**config.mk**
```make
export PLATFORM = asap7
export DESIGN_NAME = uart_rx
export DESIGN_NICKNAME = d
export VERILOG_FILES = /design/src/rtl/uart_rx.sv
export SDC_FILE = /design/constraint.sdc
export NUM_CORES = 1
export LEC_CHECK = 0
export BUFFER_PORTS_ARGS = -buffer_cell BUFx2_ASAP7_75t_R
export CORE_UTILIZATION = 50
export CORNER = TC
export DETAILED_ROUTE_END_ITERATION = 7
export PLACE_DENSITY_LB_ADDON = 0.3
export SLEW_MARGIN = 20
export SYNTH_ARGS = -nofsm -noshare
export SYNTH_HDL_FRONTEND = slang
export SYNTH_SLANG_ARGS = --single-unit
```
**constraint.sdc**
```tcl
# times in ps, capacitances in fF
create_clock -name clk -period 330 [get_ports clk]
set_input_delay 66 -clock clk [delete_from_list [all_inputs] [get_ports clk]]
set_output_delay 66 -clock clk [all_outputs]
set_load 5 [all_outputs]
```
**src/rtl/uart_rx.sv**
```systemverilog
// UART receive stage: 2-flop synchronizer, oversampled mid-bit sampling, valid/ready byte output.
// Optional even parity bit between data and stop when UART_RX_PARITY_EN is defined.
module uart_rx #(
    parameter int CLOCK_FREQUENCY = 50000000,
    parameter int BAUD_RATE       = 115200,
    parameter int OVERSAMPLE      = 16,
    parameter int DATA_BITS       = 8
) (
    input  logic                 clk,
    input  logic                 rst_n,
    input  logic                 rx,
    output logic [DATA_BITS-1:0] data,
    output logic                 data_valid,
    input  logic                 data_ready,
    output logic                 busy,
    output logic                 frame_err,
    output logic                 overrun,
    output logic                 parity_err
);

    localparam int DIV_RAW = CLOCK_FREQUENCY / (BAUD_RATE * OVERSAMPLE);
    localparam int DIV     = (DIV_RAW < 1) ? 1 : DIV_RAW;
    localparam int DIV_W   = (DIV > 1) ? $clog2(DIV) : 1;
    localparam int SAMP_W  = $clog2(OVERSAMPLE);
    localparam int BIT_W   = $clog2(DATA_BITS);

    typedef enum logic [2:0] {
        IDLE   = 3'd0,
        START  = 3'd1,
        DATA   = 3'd2,
`ifdef UART_RX_PARITY_EN
        PARITY = 3'd3,
`endif
        STOP   = 3'd4,
        BREAK  = 3'd5
    } state_e;

    state_e                 state_q, state_d;
    logic                   sync_meta_q;
    logic                   rxs_q;
    logic [DIV_W-1:0]       div_cnt_q, div_cnt_d;
    logic [SAMP_W-1:0]      samp_cnt_q, samp_cnt_d;
    logic [BIT_W-1:0]       bit_idx_q, bit_idx_d;
    logic [DATA_BITS-1:0]   shift_q, shift_d;
    logic                   dlv_q, dlv_d;
    logic [DATA_BITS-1:0]   data_q, data_d;
    logic                   data_valid_q, data_valid_d;
    logic                   frame_err_q, frame_err_d;
    logic                   overrun_q, overrun_d;
`ifdef UART_RX_PARITY_EN
    logic                   par_bad_q, par_bad_d;
    logic                   parity_err_q, parity_err_d;
`endif

    logic tick;
    logic mid_start;
    logic mid_bit;

    assign tick      = (div_cnt_q == DIV_W'(DIV - 1));
    assign mid_start = tick && (samp_cnt_q == SAMP_W'(OVERSAMPLE / 2 - 1));
    assign mid_bit   = tick && (samp_cnt_q == SAMP_W'(OVERSAMPLE - 1));

    always_ff @(posedge clk or negedge rst_n) begin
        // NOTE: non-blocking assignments here so every flop samples the values from before the edge.
        if (!rst_n) begin
            sync_meta_q  <= 1'b1;
            rxs_q        <= 1'b1;
            state_q      <= IDLE;
            div_cnt_q    <= '0;
            samp_cnt_q   <= '0;
            bit_idx_q    <= '0;
            shift_q      <= '0;
            dlv_q        <= 1'b0;
            data_q       <= '0;
            data_valid_q <= 1'b0;
            frame_err_q  <= 1'b0;
            overrun_q    <= 1'b0;
`ifdef UART_RX_PARITY_EN
            par_bad_q    <= 1'b0;
            parity_err_q <= 1'b0;
`endif
        end else begin
            sync_meta_q  <= rx;
            rxs_q        <= sync_meta_q;
            state_q      <= state_d;
            div_cnt_q    <= div_cnt_d;
            samp_cnt_q   <= samp_cnt_d;
            bit_idx_q    <= bit_idx_d;
            shift_q      <= shift_d;
            dlv_q        <= dlv_d;
            data_q       <= data_d;
            data_valid_q <= data_valid_d;
            frame_err_q  <= frame_err_d;
            overrun_q    <= overrun_d;
`ifdef UART_RX_PARITY_EN
            par_bad_q    <= par_bad_d;
            parity_err_q <= parity_err_d;
`endif
        end
    end

    always_comb begin
        // NOTE: every _d takes a default before any branch, so no path can infer a latch.
        state_d      = state_q;
        div_cnt_d    = tick ? '0 : div_cnt_q + 1'b1;
        samp_cnt_d   = tick ? samp_cnt_q + 1'b1 : samp_cnt_q;
        bit_idx_d    = bit_idx_q;
        shift_d      = shift_q;
        dlv_d        = 1'b0;
        data_d       = data_q;
        data_valid_d = data_valid_q;
        frame_err_d  = 1'b0;
        overrun_d    = 1'b0;
`ifdef UART_RX_PARITY_EN
        par_bad_d    = par_bad_q;
        parity_err_d = 1'b0;
`endif

        if (data_valid_q && data_ready) begin
            data_valid_d = 1'b0;
        end

        // A pending byte from the previous stop sample; a same-cycle consume frees the slot.
        if (dlv_q) begin
`ifdef UART_RX_PARITY_EN
            if (par_bad_q) begin
                parity_err_d = 1'b1;
            end else
`endif
            if (data_valid_q && !data_ready) begin
                overrun_d = 1'b1;
            end else begin
                data_d       = shift_q;
                data_valid_d = 1'b1;
            end
        end

        unique case (state_q)
            IDLE: begin
                if (!rxs_q) begin
                    state_d    = START;
                    div_cnt_d  = '0;
                    samp_cnt_d = '0;
                    bit_idx_d  = '0;
`ifdef UART_RX_PARITY_EN
                    par_bad_d  = 1'b0;
`endif
                end
            end
            START: begin
                if (mid_start) begin
                    samp_cnt_d = '0;
                    bit_idx_d  = '0;
                    state_d    = rxs_q ? IDLE : DATA;
                end
            end
            DATA: begin
                if (mid_bit) begin
                    samp_cnt_d = '0;
                    shift_d    = {rxs_q, shift_q[DATA_BITS-1:1]};
                    bit_idx_d  = bit_idx_q + 1'b1;
                    if (bit_idx_q == BIT_W'(DATA_BITS - 1)) begin
`ifdef UART_RX_PARITY_EN
                        state_d = PARITY;
`else
                        state_d = STOP;
`endif
                    end
                end
            end
`ifdef UART_RX_PARITY_EN
            PARITY: begin
                if (mid_bit) begin
                    samp_cnt_d = '0;
                    par_bad_d  = (^shift_q) ^ rxs_q;
                    state_d    = STOP;
                end
            end
`endif
            STOP: begin
                if (mid_bit) begin
                    samp_cnt_d = '0;
                    if (!rxs_q) begin
                        frame_err_d = 1'b1;
                        state_d     = BREAK;
                    end else begin
                        dlv_d   = 1'b1;
                        state_d = IDLE;
                    end
                end
            end
            BREAK: begin
                if (rxs_q) begin
                    state_d = IDLE;
                end
            end
            default: state_d = IDLE;
        endcase
    end

    assign data       = data_q;
    assign data_valid = data_valid_q;
    assign busy       = (state_q != IDLE);
    assign frame_err  = frame_err_q;
    assign overrun    = overrun_q;
`ifdef UART_RX_PARITY_EN
    assign parity_err = parity_err_q;
`else
    assign parity_err = 1'b0;
`endif

endmodule

```
**asap7_excerpts/config.mk**
```make
# From asap7/config.mk (excerpt)
# A value set with ?= is a default, which the design's own settings replace.
export DONT_USE_CELLS          = *x1p*_ASAP7* *xp*_ASAP7*
export DONT_USE_CELLS          += SDF* ICG*
export PLACE_DENSITY ?= 0.60
export MIN_ROUTING_LAYER       ?= M2
export MIN_CLK_ROUTING_LAYER   ?= M4
export MAX_ROUTING_LAYER       ?= M7
```
**asap7_excerpts/tech.lef**
```lef
# From asap7/lef/asap7_tech_1x_201209.lef (excerpt)
LAYER M1
  TYPE ROUTING ;
  DIRECTION VERTICAL ;
  PITCH 0.036 ;
  WIDTH 0.018 ;
END M1
LAYER M2
  TYPE ROUTING ;
  DIRECTION HORIZONTAL ;
  WIDTH 0.018 ;
  PITCH 0.045 0.036 ;
END M2
LAYER M3
  TYPE ROUTING ;
  DIRECTION VERTICAL ;
  PITCH 0.036 ;
  WIDTH 0.018 ;
END M3
LAYER M4
  TYPE ROUTING ;
  DIRECTION HORIZONTAL ;
  PITCH 0.048 ;
  WIDTH 0.024 ;
END M4
LAYER M5
  TYPE ROUTING ;
  DIRECTION VERTICAL ;
  PITCH 0.048 ;
  WIDTH 0.024 ;
END M5
LAYER M6
  TYPE ROUTING ;
  DIRECTION HORIZONTAL ;
  PITCH 0.064 ;
  WIDTH 0.032 ;
END M6
LAYER M7
  TYPE ROUTING ;
  DIRECTION VERTICAL ;
  PITCH 0.064 ;
  WIDTH 0.032 ;
  TYPE ROUTING ;
  DIRECTION VERTICAL ;
END M7
# From asap7/lef/asap7sc7p5t_28_R_1x_220121a.lef (excerpt)
SITE asap7sc7p5t
  CLASS CORE ;
  SIZE 0.054 BY 0.270 ;
END asap7sc7p5t
```
**asap7_excerpts/setRC.tcl**
```tcl
# From asap7/setRC.tcl (excerpt)
# kohm/um and fF/um, for estimates until the routed wires are extracted.
set_layer_rc -layer M2 -resistance 4.62311E-02 -capacitance 1.84542E-01
set_layer_rc -layer M3 -resistance 3.63251E-02 -capacitance 1.53955E-01
set_layer_rc -layer M4 -resistance 2.03083E-02 -capacitance 1.89434E-01
set_layer_rc -layer M5 -resistance 1.93005E-02 -capacitance 1.71593E-01
set_layer_rc -layer M6 -resistance 1.18619E-02 -capacitance 1.76146E-01
set_layer_rc -layer M7 -resistance 1.25311E-02 -capacitance 1.47030E-01
set_wire_rc -signal -resistance 3.23151E-02 -capacitance 1.73323E-01
set_wire_rc -clock -resistance 5.13971E-02 -capacitance 1.44549E-01
```
**asap7_excerpts/cells.lib**
```liberty
/* Parts of the Liberty data used for synthesis and timing (excerpt, values as in the source).
   Cells: for some kinds of gate, the type with the most total area after synthesis of the first
   run. Some cells of the worst setup path after layout of the first run are included. Some of that
   path's arcs have their delay table, with only the index points near the path's slews and loads.
   Further tables are examples, with their first few index points only. All files have the units and
   conditions of the first. Everything else is left out. */
/* asap7/lib/NLDM/asap7sc7p5t_INVBUF_RVT_TT_nldm_220122.lib.gz */
library (asap7sc7p5t_INVBUF_RVT_TT_nldm_211120) {
  delay_model : table_lookup;
  capacitive_load_unit (1,ff);
  leakage_power_unit : "1pW";
  time_unit : "1ps";
  voltage_unit : "1V";
  nom_temperature : 25;
  nom_voltage : 0.7;
  operating_conditions (PVT_0P7V_25C) {
    process : 1;
    temperature : 25;
    voltage : 0.7;
  }
  lu_table_template (delay_template_7x7_x1) {
    variable_1 : input_net_transition;
    variable_2 : total_output_net_capacitance;
  }
  cell (BUFx2_ASAP7_75t_R) {
    area : 0.0729;
    pin (Y) {
      direction : output;
      function : "A";
      timing () {
        related_pin : "A";
        timing_sense : positive_unate;
        timing_type : combinational;
        cell_fall (delay_template_7x7_x1) {
          index_1 ("10, 20, 40");
          index_2 ("2.88, 5.76");
          values ( \
            "23.2247, 28.4881", \
            "26.8191, 32.0155", \
            "33.4216, 38.7057" \
          );
        }
      }
    }
    pin (A) {
      direction : input;
      capacitance : 0.534279;
      rise_capacitance : 0.534279;
      fall_capacitance : 0.53423;
    }
  }
  cell (INVx1_ASAP7_75t_R) {
    area : 0.04374;
    pin (Y) {
      direction : output;
      function : "!A";
      timing () {
        related_pin : "A";
        timing_sense : negative_unate;
        timing_type : combinational;
        cell_fall (delay_template_7x7_x1) {
          index_1 ("20, 40, 80");
          index_2 ("0.72, 1.44, 2.88");
          values ( \
            "10.1061, 13.3743, 18.4017", \
            "13.269, 17.8226, 24.5832", \
            "17.3575, 23.7179, 33.1966" \
          );
        }
      }
    }
    pin (A) {
      direction : input;
      capacitance : 0.619928;
      rise_capacitance : 0.619928;
      fall_capacitance : 0.619647;
    }
  }
}
/* asap7/lib/NLDM/asap7sc7p5t_OA_RVT_TT_nldm_211120.lib.gz */
library (asap7sc7p5t_OA_RVT_TT_nldm_211120) {
  cell (OA21x2_ASAP7_75t_R) {
    area : 0.10206;
    leakage_power () {
      value : 177.822;
    }
    pin (Y) {
      direction : output;
      function : "(A1 * B) + (A2 * B)";
    }
    pin (A1) {
      direction : input;
      capacitance : 0.554684;
      rise_capacitance : 0.547145;
      fall_capacitance : 0.554684;
    }
    pin (A2) {
      direction : input;
      capacitance : 0.584891;
      rise_capacitance : 0.583924;
      fall_capacitance : 0.584891;
    }
    pin (B) {
      direction : input;
      capacitance : 0.572654;
      rise_capacitance : 0.572654;
      fall_capacitance : 0.565111;
    }
  }
}
/* asap7/lib/NLDM/asap7sc7p5t_SEQ_RVT_TT_nldm_220123.lib */
library (asap7sc7p5t_SEQ_RVT_TT_nldm_220123) {
  lu_table_template (delay_template_7x7) {
    variable_1 : input_net_transition;
    variable_2 : total_output_net_capacitance;
  }
  power_lut_template (passive_power_template_7x1) {
    variable_1 : input_transition_time;
  }
  cell (DFFASRHQNx1_ASAP7_75t_R) {
    area : 0.37908;
    leakage_power () {
      value : 288.555;
    }
    pin (QN) {
      direction : output;
      function : "IQN";
      timing () {
        related_pin : "CLK";
        timing_sense : non_unate;
        timing_type : rising_edge;
        cell_rise (delay_template_7x7) {
          index_1 ("20, 40, 80");
          index_2 ("2.88, 5.76, 11.52, 23.04");
          values ( \
            "70.0939, 84.197, 108.496, 154.343", \
            "75.668, 89.7751, 114.05, 160.054", \
            "83.5705, 97.6775, 121.97, 167.944" \
          );
        }
      }
    }
    pin (CLK) {
      direction : input;
      capacitance : 0.462899;
      rise_capacitance : 0.462899;
      fall_capacitance : 0.461096;
      internal_power () {
        when : "(!D * !RESETN * !SETN * !QN)";
        rise_power (passive_power_template_7x1) {
          index_1 ("5, 10, 20");
          values ( \
            "0.267014, 0.264108, 0.259228" \
          );
        }
      }
    }
    pin (D) {
      direction : input;
      capacitance : 0.561679;
      rise_capacitance : 0.561679;
      fall_capacitance : 0.558755;
    }
    pin (RESETN) {
      direction : input;
      capacitance : 0.73979;
      rise_capacitance : 0.73979;
      fall_capacitance : 0.737324;
    }
    pin (SETN) {
      direction : input;
      capacitance : 1.07945;
      rise_capacitance : 1.07724;
      fall_capacitance : 1.07945;
    }
    ff (IQN,IQNN) {
      clear : "!SETN";
      clocked_on : "CLK";
      next_state : "!D";
      preset : "!RESETN";
    }
  }
}
/* asap7/lib/NLDM/asap7sc7p5t_SIMPLE_RVT_TT_nldm_211120.lib.gz */
library (asap7sc7p5t_SIMPLE_RVT_TT_nldm_211120) {
  lu_table_template (delay_template_7x7_x1) {
    variable_1 : input_net_transition;
    variable_2 : total_output_net_capacitance;
  }
  cell (AND3x1_ASAP7_75t_R) {
    area : 0.08748;
    leakage_power () {
      value : 100.76;
    }
    pin (Y) {
      direction : output;
      function : "(A * B * C)";
      timing () {
        related_pin : "A";
        timing_sense : positive_unate;
        timing_type : combinational;
        cell_rise (delay_template_7x7_x1) {
          index_1 ("40, 80, 160");
          index_2 ("0.72, 1.44, 2.88");
          values ( \
            "30.938, 34.7693, 41.3084", \
            "37.527, 41.366, 47.9587", \
            "46.8281, 50.8046, 57.4809" \
          );
        }
      }
    }
    pin (A) {
      direction : input;
      capacitance : 0.589755;
      rise_capacitance : 0.589102;
      fall_capacitance : 0.589755;
    }
    pin (B) {
      direction : input;
      capacitance : 0.553015;
      rise_capacitance : 0.553015;
      fall_capacitance : 0.541101;
    }
    pin (C) {
      direction : input;
      capacitance : 0.55229;
      rise_capacitance : 0.55229;
      fall_capacitance : 0.539277;
    }
  }
  cell (NAND2x1_ASAP7_75t_R) {
    area : 0.08748;
    leakage_power () {
      value : 91.2355;
    }
    pin (Y) {
      direction : output;
      function : "(!A) + (!B)";
    }
    pin (A) {
      direction : input;
      capacitance : 0.990183;
      rise_capacitance : 0.990183;
      fall_capacitance : 0.953971;
    }
    pin (B) {
      direction : input;
      capacitance : 0.990331;
      rise_capacitance : 0.988843;
      fall_capacitance : 0.990331;
    }
  }
}
```
Word-level counts from Yosys, hierarchy flattened --
Cells that the tools add are included.
Operators by class: $add $sub $neg 3, eq/ne operators 14, multiplexer cells 32, bitwise logic cells 1, reductions and logical operators 13
Operator list (number):
- 3-bit two-way mux | 10
- 4-bit two-way mux | 4
- 5-bit two-way mux | 3
- 3-bit case mux with 5 select lines | 1
- 2-bit != test (second input constant) | 6
- 4-bit case mux with 3 select lines | 1
- 1-bit two-way mux | 11
- 3-bit equality test (second input constant) | 3
- 3-bit case mux with 3 select lines | 1
- 6-bit AND reduction | 1
- 3-bit nonzero test | 2
- 5-bit by 1-bit adder with 5-bit output (second input constant) | 1
- 5-bit equality test (second input constant) | 1
- 4-bit by 1-bit adder with 4-bit output (second input constant) | 1
- 4-bit by 3-bit equality test with 1-bit output (second input constant) | 1
- 4-bit equality test (second input constant) | 1
- 1-bit logical AND | 4
- 2-bit AND reduction | 2
- 4-bit AND reduction | 1
- 3-bit by 1-bit adder with 3-bit output (second input constant) | 1
- 3-bit by 1-bit equality test with 1-bit output (second input constant) | 1
- 3-bit by 2-bit equality test with 1-bit output (second input constant) | 1
- 3-bit zero test | 1
- 2-bit two-way mux | 1
- other kinds (3) | 3
Word-level totals: register bits after elaboration 37, bits of input ports 4, output and inout port bits 13, logic and storage cells 75

Logic depth before layout (Yosys ltp) --
Gate-level depths: netlist of the first run.
depth after elaboration 4, mapped depth 7, mapped depth without buffers 5

Least setup slack after synthesis of the first run --
Ideal clock, no wire load.
path kind register to register, from register div_cnt_q[1], to register bit_idx_q[1], setup time 8.7 ps, arrival 273.2 ps, required time 321.3 ps, slack 48.1 ps, cell stages (with the launch flop) 7, buffers on the path 1, period minus slack after synthesis 281.9 ps, cells stage by stage DFFASRHQNx1 > OR4x1 > OR4x1 > AO21x1 > BUFx6f > OR3x1 > AO32x1
Between the ends: cells in the longest elaborated chain, start to end 4, elaborated cells between the ends (all ways) 6, those cells by class eq/ne: 3; reduce/logical: 3
Ends and longest elaborated chain:
- start: declaration | RTL line 41 | logic [DIV_W-1:0] div_cnt_q, div_cnt_d;
- start signal: assignment | RTL line 86 | div_cnt_q <= div_cnt_d;
- 5-bit equality test (*) | RTL line 59 | assign tick = (div_cnt_q == DIV_W'(DIV - 1));
- 1-bit logical AND, on equally long branches | RTL line 61, 60
- 2-bit != test (no source line)
- 4-bit AND reduction (no source line) (*)
- end signal: assignment | RTL line 88 | bit_idx_q <= bit_idx_d;
- end: declaration | RTL line 43 | logic [BIT_W-1:0] bit_idx_q, bit_idx_d;
Mark *: on every way between the ends. The rest lies on a longest branch, timed or not. A chain may end at the register's enable or synchronous reset.

Worst setup path after layout of the first run --
from register state_q[2], to output busy
Between the ends: cells in the longest elaborated chain, start to end 1
Ends and longest elaborated chain:
- start: declaration | RTL line 38 | state_e state_q, state_d;
- start signal: assignment | RTL line 85 | state_q <= state_d;
- 3-bit nonzero test | RTL line 203 | assign busy = (state_q != IDLE);
- end: declaration | RTL line 15 | output logic busy,
Every way passes these cells.

Cells and area after synthesis of the first run, for the excerpt's cell types --
Cells by type:
- DFFASRHQNx1 | number 37, area 14.026 um^2
- OA21x2 | number 16, area 1.633 um^2
- NAND2x1 | number 17, area 1.487 um^2
- AND3x1 | number 14, area 1.225 um^2
- INVx1 | number 23, area 1.006 um^2
- BUFx2 | number 6, area 0.437 um^2
- other types (19) | number 62, area 6.576 um^2
- all cells | number 175, area 26.390 um^2

Cell delays on the worst setup path of the routed design of the first run --
With extracted wires. A load is pins plus wire; the timer also models wire resistance, so a delay can differ from the table's value at that load.
Start of the path: path kind register to output, launch clock arrival 52.3 ps
Arcs:
- DFFASRHQNx1 | arc CLK -> QN, edge in and out rise -> rise, input wire delay 0.0 ps, input slew 33.8 ps, output load 7.08 fF, cell delay 93.3 ps, arrival at the output 145.6 ps
- AND3x1 | arc A -> Y, edge in and out rise -> rise, input wire delay 0.6 ps, input slew 76.5 ps, output load 2.35 fF, cell delay 44.9 ps, arrival at the output 191.1 ps
- INVx1 | arc A -> Y, edge in and out rise -> fall, input wire delay 0.1 ps, input slew 28.1 ps, output load 1.35 fF, cell delay 14.6 ps, arrival at the output 205.8 ps
- BUFx2 | arc A -> Y, edge in and out fall -> fall, input wire delay 0.1 ps, input slew 16.0 ps, output load 5.15 fF, cell delay 29.2 ps, arrival at the output 235.1 ps
At the end point: arrival 235.6 ps, required time 264.0 ps, slack 28.4 ps

==> impl_metrics.csv, run 1 <==
group,metric,value,unit
sta,final.period_utilization,0.914,
sta,skew,5.48,ps
sta,slew_viol_final,0,
yosys,ys_ff_latch,37,
clock_network,hold_buffers,0,
clock_network,htreeDepth,2,
run,cap_violations,0,
min_path,hp-class,"in2reg",
critical_path,cp-startpoint,"state_q[2]$_DFFE_PN0P_",
placed_design,dp_hpwl,287,um
pwr,peakVddDrop,1.22,mV
yosys,synthSimpleGateAreaFrac,0.225,
layout,drive_gt1_frac,0.251,
sta,setup_slack,28.4,ps
yosys,synth_compound_area_frac,0.149,
placed_design,dpl_cell_area,30.3,sq um
outcome,outcome,"complete, no violations",
critical_path,r2r-start,"div_cnt_q[3]$_DFF_PN0_",
yosys,synth_xor_area_frac,0.0304,
route,viasPerCell,5.82,
sta,setup_viol,0,
grt,grt_start_max_net_pins,26,
critical_path,worstPathArrival,236,ps
yosys,avgSynthCellArea,0.151,sq um
grt,grt_pass1_vias,1559,
critical_path,cp.required,264,ps
route,post-route-drc-count,0,
critical_path,rr_worst_depth,5,
route,wl_m4,31,um
critical_path,crit_fanout,8,
floorplan,dieArea,85.8,sq um
grt,grt_pass1_wl,681,um
clock_network,cts_resized,0,
clock_network,cts_buffer_depth,2,
yosys,synthAdderAreaFrac,0,
sta,maxSlewHeadroom,0.624,
route,num_vias,1648,
yosys,synth_top_cell_area_share,0.531,
clock_network,cts.sinks,37,
critical_path,crit_type,"reg2out",
route,firstDrtPassIters,2,
sta,hold_violations,0,
clock_network,cts.clk_slew.worst_paths,34,ps
layout,syn_to_final_growth,17.6,%
clock_network,cts_tree,"done",
grt,busiest_layer,"M2",
pwr,p_total,175,uW
yosys,synth_comb_area_leader,"simple AND/OR/NAND/NOR gates",
grt,use_m3,0.124,
yosys,seq_area_frac_synth,0.531,
critical_path,r2r_end,"bit_idx_q[2]$_DFFE_PN0P_",
grt,grt_use_m2,0.131,
yosys,synth_top_area_cell,"DFFASRHQNx1",
layout,antenna_cells,0,
route,wl_per_cell,1.37,um
route,wl,389,um
sta,timing.setup.tns,0,ps
clock_network,root_buffer,"BUFx2",
layout,fin_nets,234,
floorplan,die_y,9.26,um
placed_design,io_buffers,15,
floorplan,start_util,0.520,
sta,worst-slew-pin-transition,120,ps
sta,fmax,3.32,GHz
layout,layout_common_cells,"37 x DFFASRHQNx1, 37 x TIEHIx1, 23 x INVx1",
sta,rsz0062_at_grt,"no",
route,drt.antenna.violating_nets,0,
critical_path,cp-end-kind,"output pin",
placed_design,place.gp.congestion,0.525,
min_path,hp-start,"rx",
critical_path,reg2reg_setup_slack,32,ps
clock_network,postCtsSetupBuffers,0,
critical_path,critPathLaunchType,"register",
sta,period_needed,302,ps
route,m2_length,147,um
grt,grt-ovfl-total,0,
yosys,synth.area.top_cells,"DFFASRHQNx1 53%, OA21x2 6.2%, NAND2x1 5.6%, AND3x1 4.6%, INVx1 3.8%",
pwr,p_per_area,5630,mW/mm^2
placed_design,pre_cts_ws,40.4,ps
floorplan,io_pins,17,
clock_network,clk_latency,52,ps
critical_path,setup.worst_path.end,"busy",
yosys,syn_inst,175,
clock_network,numCtsBuffers,5,
pwr,p_leak,22.3,nW
grt,use_m4,0.0184,
floorplan,coreArea,50.8,sq um
route,drt_iter0_drc,25,
yosys,yosysUniqueCellTypes,25,
route,route.m3.wl,203,um
yosys,synthesis.area,26.4,sq um
floorplan,die_w,9.26,um
yosys,yosys_warnings,1,
floorplan,row_count,26,
layout,fin_area,31.0,sq um
grt,grt_use_total,0.0601,
layout,final_util,0.611,
sequential cells by signal, summed over array words and instances (netlist names):
register,flops
bit_idx_q,3
sync_meta_q,1
overrun,1
rxs_q,1
state_q,3
frame_err,1
shift_q,8
data_valid,1
data,8
div_cnt_q,5
samp_cnt_q,4
dlv_q,1
cells by family (layout without fill, tap and decap cells):
group | Yosys count | after routing
AND/OR/NAND/NOR | 65 | 65
flip-flops | 37 | 37
AO/OA/AOI/OAI | 36 | 36
buffers and inverters | 30 | 50
XOR/XNOR | 5 | 5
other | 2 | 38
cell type report:
cell class	instances	area, sq um
fillers	305	19.8
flip-flops and latches	37	14.0
multi-input cells	106	10.7
tie cells	38	1.66
well taps	52	1.52
repair buffers	19	1.44
inverters	23	1.01
clock buffers	7	0.612
clock inverters	1	0.0729
metrics by stage:
stage	hold WS (ps)	cells
finish	7.92	283
global route	4.11	283
CTS	8.08	283
detailed placement	48.8	275
global placement	49.3	275
floorplan	39.3	211
synth_stat cells:
master       number
AND4x1            1
XOR2x2            5
INVx1            23
BUFx2             6
AND3x1           14
AO21x1            3
AOI22x1           1
OA21x2           16
OR4x1             5
OA211x2           2
TIEHIx1           1
NAND2x1          17
OR5x1             1
NOR3x1            2
OAI22x1           1
AND2x2            5
NOR2x1            6
AO32x1            2
OAI21x1           3
OR3x1            11
BUFx6f            1
DFFASRHQNx1      37
TIELOx1           1
OR2x2             3
AOI21x1           8
how the worst min path moves through the flow:
stage	endpoint	slack [ps]	cells past startpoint
after CTS	sync_meta_q$_DFF_PN1_	8	1
final	sync_meta_q$_DFF_PN1_	8	1
after global routing	sync_meta_q$_DFF_PN1_	4	1
after detailed placement	rxs_q$_DFF_PN1_	49	1
after floorplan	rxs_q$_DFF_PN1_	39	0
after global placement	rxs_q$_DFF_PN1_	49	1
where the power goes:
part           internal (mW)  switching, mW
Sequential            0.0869       0.000673
Combinational        0.00369         0.0109
Clock                 0.0297         0.0429
metal layers:
metal,vias to the layer above,share of wire
M7,-,0
M6,0,0
M5,0,0.018
M4,10,0.080
M3,81,0.52
M2,907,0.38
M1,650,-
worst max-delay path: stages, from the launching register on:
cell and delay (ps):
DFFASRHQNx1 93, AND3x1 45, INVx1 15, BUFx2 29
(Power assumes the default switching activity.)
==> inputs of run 2 (changes only) <==
PLACE_DENSITY = 0.7   (was default)
PLACE_DENSITY_LB_ADDON = default   (was 0.3)
==> impl_metrics.csv, run 2 (synthesis gave the netlist of run 1 again) <==
group,metric,value,unit
route,firstDrtPassIters,2,
floorplan,die_w,9.26,um
route,wl,390,um
critical_path,crit_chain,"AND3x1 -> INVx1 -> BUFx2",
placed_design,io_buffers,15,
placed_design,place.gp.congestion,0.527,
floorplan,coreArea,50.8,sq um
clock_network,postCtsSetupBuffers,0,
sta,timing.setup.tns,0,ps
layout,fin_cells,281,
placed_design,dp_hpwl,300,um
sta,period_needed,302,ps
sta,hold_violations,0,
route,drt_iter0_drc,21,
grt,grt-ovfl-total,0,
critical_path,critPathLaunchType,"register",
pwr,peakVddDrop,1.29,mV
critical_path,crit_path_top_delay_cell,"DFFASRHQNx1",
layout,fin_area,30.9,sq um
layout,drive_gt1_frac,0.245,
sta,worst-slew-pin-transition,162,ps
placed_design,dpl_cell_area,30.2,sq um
run,cap_violations,0,
floorplan,start_util,0.520,
critical_path,max_stage_delay,93,ps
pwr,p_leak,22.0,nW
sta,final.period_utilization,0.914,
grt,grt_use_total,0.0596,
pwr,p_switching,55.9,uW
route,num_vias,1661,
route,drt.antenna.violating_nets,0,
grt,grt_start_max_net_pins,38,
layout,fin_nets,232,
pwr,power_frac_clock,0.417,
outcome,outcome,"complete, no violations",
clock_network,htreeDepth,2,
clock_network,root_buffer,"BUFx2",
pwr,p_total,175,uW
critical_path,crit_type,"reg2out",
critical_path,cp.required,264,ps
layout,layout_common_cells,"37 x DFFASRHQNx1, 37 x TIEHIx1, 23 x INVx1",
route,wl_per_cell,1.39,um
layout,syn_to_final_growth,17.0,%
placed_design,dp_cells,273,
critical_path,crit_fanout,8,
sta,skew,4.85,ps
clock_network,numCtsBuffers,5,
floorplan,die_y,9.26,um
pwr,p_per_area,5650,mW/mm^2
critical_path,cp-end-kind,"output pin",
layout,fillCellCount,290,
clock_network,cts.sinks,37,
sta,maxSlewHeadroom,0.493,
route,post-route-drc-count,0,
critical_path,worstPathArrival,236,ps
clock_network,hold_buffers,0,
sta,rsz0062_at_grt,"no",
pwr,seq_power_share,0.501,
sta,setup_viol,0,
route,viasPerCell,5.91,
grt,grt_pass1_vias,1543,
pwr,power_frac_comb,0.082,
sta,fmax,3.32,GHz
sta,slew_viol_final,0,
critical_path,crit_family,"flip-flops",
layout,multiInputGateArea,10.7,sq um
pwr,power.share.switching,0.320,
layout,seqCellArea,14.0,sq um
layout,antenna_cells,0,
min_path,hp-class,"in2reg",
clock_network,cts_resized,0,
floorplan,dieArea,85.8,sq um
clock_network,cts_buffer_depth,2,
clock_network,cts.clk_slew.worst_paths,34,ps
critical_path,crit_buf_inv,2,
floorplan,io_pins,17,
clock_network,cts_tree,"done",
clock_network,clk_latency,52,ps
grt,grt_pass1_wl,671,um
pwr,power.internal,119,uW
floorplan,row_count,26,
run 2: cell count changes in the layout (fill, tap and decap cells not counted), sizes merged:
cell,delta
BUF,-3
INV,+1
run 2: layout make-up:
cell class                 instances  share of cell area
clock buffer                       6              0.0175
clock inverter                     2             0.00520
inverter                          23              0.0326
multi-input combinational        106               0.346
sequential                        37               0.454
tap                               52              0.0491
tie                               38              0.0538
timing repair buffer              17              0.0411
run 2: power groups by stage:
| stage | clock [mW] | sequential, mW | combinational [mW] |
|---|---|---|---|
| 2_1_floorplan | 0 | 0.0905 | 0.00919 |
| 3_3_place_gp | 0 | 0.0906 | 0.0141 |
| 3_5_place_dp | 0 | 0.0906 | 0.0142 |
| 4_1_cts | 0.0734 | 0.0875 | 0.0143 |
| 5_1_grt | 0.0774 | 0.0875 | 0.0152 |
| 6_report | 0.0727 | 0.0875 | 0.0143 |
run 2: metal layers:
layer / vias to the layer above / GRT usage / wire, um
M7: - / 0 / 0
M6: 0 / 0 / 0
M5: 0 / 0.0173 / 9
M4: 9 / 0.0246 / 30
M3: 64 / 0.120 / 200
M2: 942 / 0.130 / 150
M1: 646 / - / -
run 2: worst paths after layout:
| path | slack [ps] | cells past startpoint | start | end |
|---|---|---|---|---|
| worst max-delay path | 28 | 3 | state_q[2]$_DFFE_PN0P_ | busy |
| worst min-delay path | 9 | 1 | rx | sync_meta_q$_DFF_PN1_ |
| worst max register to register | 30 | 5 | div_cnt_q[3]$_DFF_PN0_ | bit_idx_q[2]$_DFFE_PN0P_ |
| worst min register to register | 47 | 1 | sync_meta_q$_DFF_PN1_ | rxs_q$_DFF_PN1_ |
| max in group asynchronous | 215 | 1 | rst_n | sync_meta_q$_DFF_PN1_ |
| min in group asynchronous | 36 | 1 | rst_n | data[2]$_DFFE_PN0P_ |
run 2: metrics by stage:
step | util | worst slack (ps) | hold WS (ps)
floorplan | - | 48.1 | 39.3
global placement | 0.594 | 43.1 | 48.2
detailed placement | 0.594 | 37.3 | 48.7
CTS | 0.608 | 26.4 | 8.33
global route | 0.608 | 16.9 | 4.38
finish | 0.608 | 28.4 | 9.44
==> inputs of run 3 (changes only) <==
ABC_AREA = 1   (was default)
==> impl_metrics.csv, run 3 <==
group,metric,value,unit
sta,skew,6.38,ps
yosys,syn_inst,212,
run,cap_violations,0,
yosys,yosysUniqueCellTypes,27,
clock_network,cts.sinks,37,
sta,timing.hold.ws,6.44,ps
floorplan,die_y,9.78,um
yosys,ys_top_cells_by_count,"37 x DFFASRHQNx1, 31 x INVx1, 21 x NOR2x1",
min_path,min_path_cells,1,
min_path,hp-start,"rx",
placed_design,dpl_cell_area,34.1,sq um
route,wl_m4,26,um
sta,slew_viol_final,0,
placed_design,io_buffers,15,
critical_path,crit_type,"reg2out",
grt,grt_pass1_vias,1718,
outcome,outcome,"complete, no violations",
yosys,synth.area.top_cells,"DFFASRHQNx1 46%, OAI21x1 6.9%, NOR2x1 6.1%, NAND2x1 5.2%, AO21x1 4.9%",
critical_path,rr_worst_depth,7,
grt,grt_use_total,0.0599,
route,route.m3.wl,212,um
critical_path,max_stage_delay,93,ps
pwr,seq_power_share,0.535,
pwr,power.share.switching,0.337,
critical_path,r2r_end,"bit_idx_q[0]$_DFFE_PN0P_",
layout,multiInputGateArea,13.5,sq um
placed_design,pre_cts_ws,43.5,ps
floorplan,coreArea,58.4,sq um
sta,setup_slack,23.3,ps
route,drt.antenna.violating_nets,0,
pwr,p_per_area,4730,mW/mm^2
sta,timing.setup.tns,0,ps
critical_path,crit_chain,"NAND2x2 -> NOR2x2 -> INVx1 -> BUFx2",
sta,period_needed,307,ps
route,post-route-drc-count,0,
grt,grt_start_max_net_pins,38,
sta,fmax,3.26,GHz
floorplan,row_count,28,
critical_path,cp.required,264,ps
route,wl_per_cell,1.30,um
route,viasPerCell,5.57,
clock_network,root_buffer,"BUFx2",
layout,drive_gt1_frac,0.195,
floorplan,start_util,0.518,
min_path,min_to,"sync_meta_q$_DFF_PN1_",
route,num_vias,1800,
critical_path,crit_path_top_delay_cell,"DFFASRHQNx1",
min_path,hp-class,"in2reg",
sta,maxSlewHeadroom,0.482,
layout,fillCellCount,339,
pwr,power.internal,109,uW
yosys,seq_area_frac_synth,0.463,
floorplan,dieArea,95.6,sq um
clock_network,numCtsBuffers,5,
grt,grt-ovfl-total,0,
yosys,yosys_warnings,1,
route,wl,420,um
critical_path,worstPathArrival,241,ps
yosys,synth_top_area_cell,"DFFASRHQNx1",
clock_network,postCtsSetupBuffers,0,
placed_design,place.gp.congestion,0.520,
route,drt_iter0_drc,36,
grt,grt_pass1_wl,752,um
clock_network,cts_buffer_depth,2,
pwr,peakVddDrop,1.64,mV
pwr,p_leak,26.2,nW
clock_network,htreeDepth,2,
critical_path,cp-end-kind,"output pin",
layout,fin_nets,270,
clock_network,hold_buffers,0,
route,firstDrtPassIters,4,
layout,fin_area,34.7,sq um
sta,setup_viol,0,
yosys,synth_top_cell_area_share,0.463,
pwr,p_total,164,uW
yosys,synthesis.area,30.3,sq um
placed_design,dp_hpwl,321,um
yosys,yosysMostFrequentCell,"DFFASRHQNx1",
yosys,ys_ff_latch,37,
floorplan,die_w,9.78,um
pwr,power_frac_clock,0.417,
layout,antenna_cells,0,
clock_network,cts_tree,"done",
pwr,p_switching,55.2,uW
critical_path,r2r-start,"state_q[0]$_DFFE_PN0P_",
clock_network,cts.clk_slew.worst_paths,37,ps
layout,seqCellArea,14.0,sq um
floorplan,io_pins,17,
critical_path,cp-startpoint,"state_q[0]$_DFFE_PN0P_",
route,m2_length,172,um
sta,worst-slew-pin-transition,166,ps
critical_path,crit_fanout,4,
critical_path,reg2reg_setup_slack,38,ps
pwr,power_frac_comb,0.047,
yosys,avgSynthCellArea,0.143,sq um
yosys,synth-async-reset-ratio,1.00,
clock_network,clk_latency,55,ps
layout,layout_common_cells,"37 x DFFASRHQNx1, 37 x TIEHIx1, 31 x INVx1",
sta,final.period_utilization,0.929,
layout,syn_to_final_growth,14.6,%
sta,rsz0062_at_grt,"no",
yosys,synth_flop_cell,"DFFASRHQNx1",
sta,hold_violations,0,
critical_path,critPathLaunchType,"register",
clock_network,cts_resized,0,
==> run 3: changes by cell type after synthesis, moves of 3 or more <==
cell and change:
NAND2x2 +3, INVx1 +8, XOR2x2 -4, AO21x1 +14
OR4x1 -5, BUFx2 -5, NOR2x2 +5, AND3x1 -3
OAI21x1 +15, NAND3x1 +8, INVx2 +6, OR2x2 -3
NOR2x1 +15, OA21x2 -15
==> run 3: worst max-delay path, delay by kind of cell, from the launching register on <==
kind / cells / cell delay [ps]
DFF: 1 / 93
and+or+nand+nor: 2 / 54
buffers and inverters: 2 / 39
==> run 3: cell type report <==
type / instances / area share
inverter: 40 / 0.0559
tap: 56 / 0.0471
clock inverter: 3 / 0.00757
tie: 38 / 0.0479
clock buffer: 5 / 0.0105
multi-input combinational: 127 / 0.390
timing repair buffer: 17 / 0.0366
sequential: 37 / 0.404
==> run 3: stage by stage <==
stage          utilization  std cells
6_report             0.594        323
5_1_grt              0.594        323
4_1_cts              0.594        323
2_1_floorplan            -        248
3_5_place_dp         0.583        315
3_3_place_gp         0.583        315
==> run 3: logic make-up after synthesis <==
family | synth area share
AND/OR/NAND/NOR | 0.282
buffers and inverters | 0.0867
AO/OA/AOI/OAI | 0.154
flip-flops | 0.463
XOR/XNOR | 0.0106
other | 0.00289
==> run 3: how the worst max path moves through the flow <==
stage / end / slack, ps
6_report: busy / 23
3_3_place_gp: state_q[2]$_DFFE_PN0P_ / 49
4_1_cts: busy / 22
3_5_place_dp: bit_idx_q[0]$_DFFE_PN0P_ / 44
5_1_grt: busy / 16
2_1_floorplan: bit_idx_q[0]$_DFFE_PN0P_ / 82
==> run 3: routing by layer <==
layer | part of all wire | GRT usage
M5 | 0.021 | 0.0175
M4 | 0.062 | 0.0184
M3 | 0.50 | 0.118
M7 | 0 | 0
M2 | 0.41 | 0.139
M6 | 0 | 0
==> run 3: power by group through the flow <==
stage	combinational [mW]	sequential, mW	clock [mW]
after floorplan	0.00413	0.0913	0
after global placement	0.00775	0.0911	0
after detailed placement	0.00773	0.0911	0
after CTS	0.00774	0.0877	0.0704
after global routing	0.00857	0.0877	0.0731
final	0.00777	0.0877	0.0684
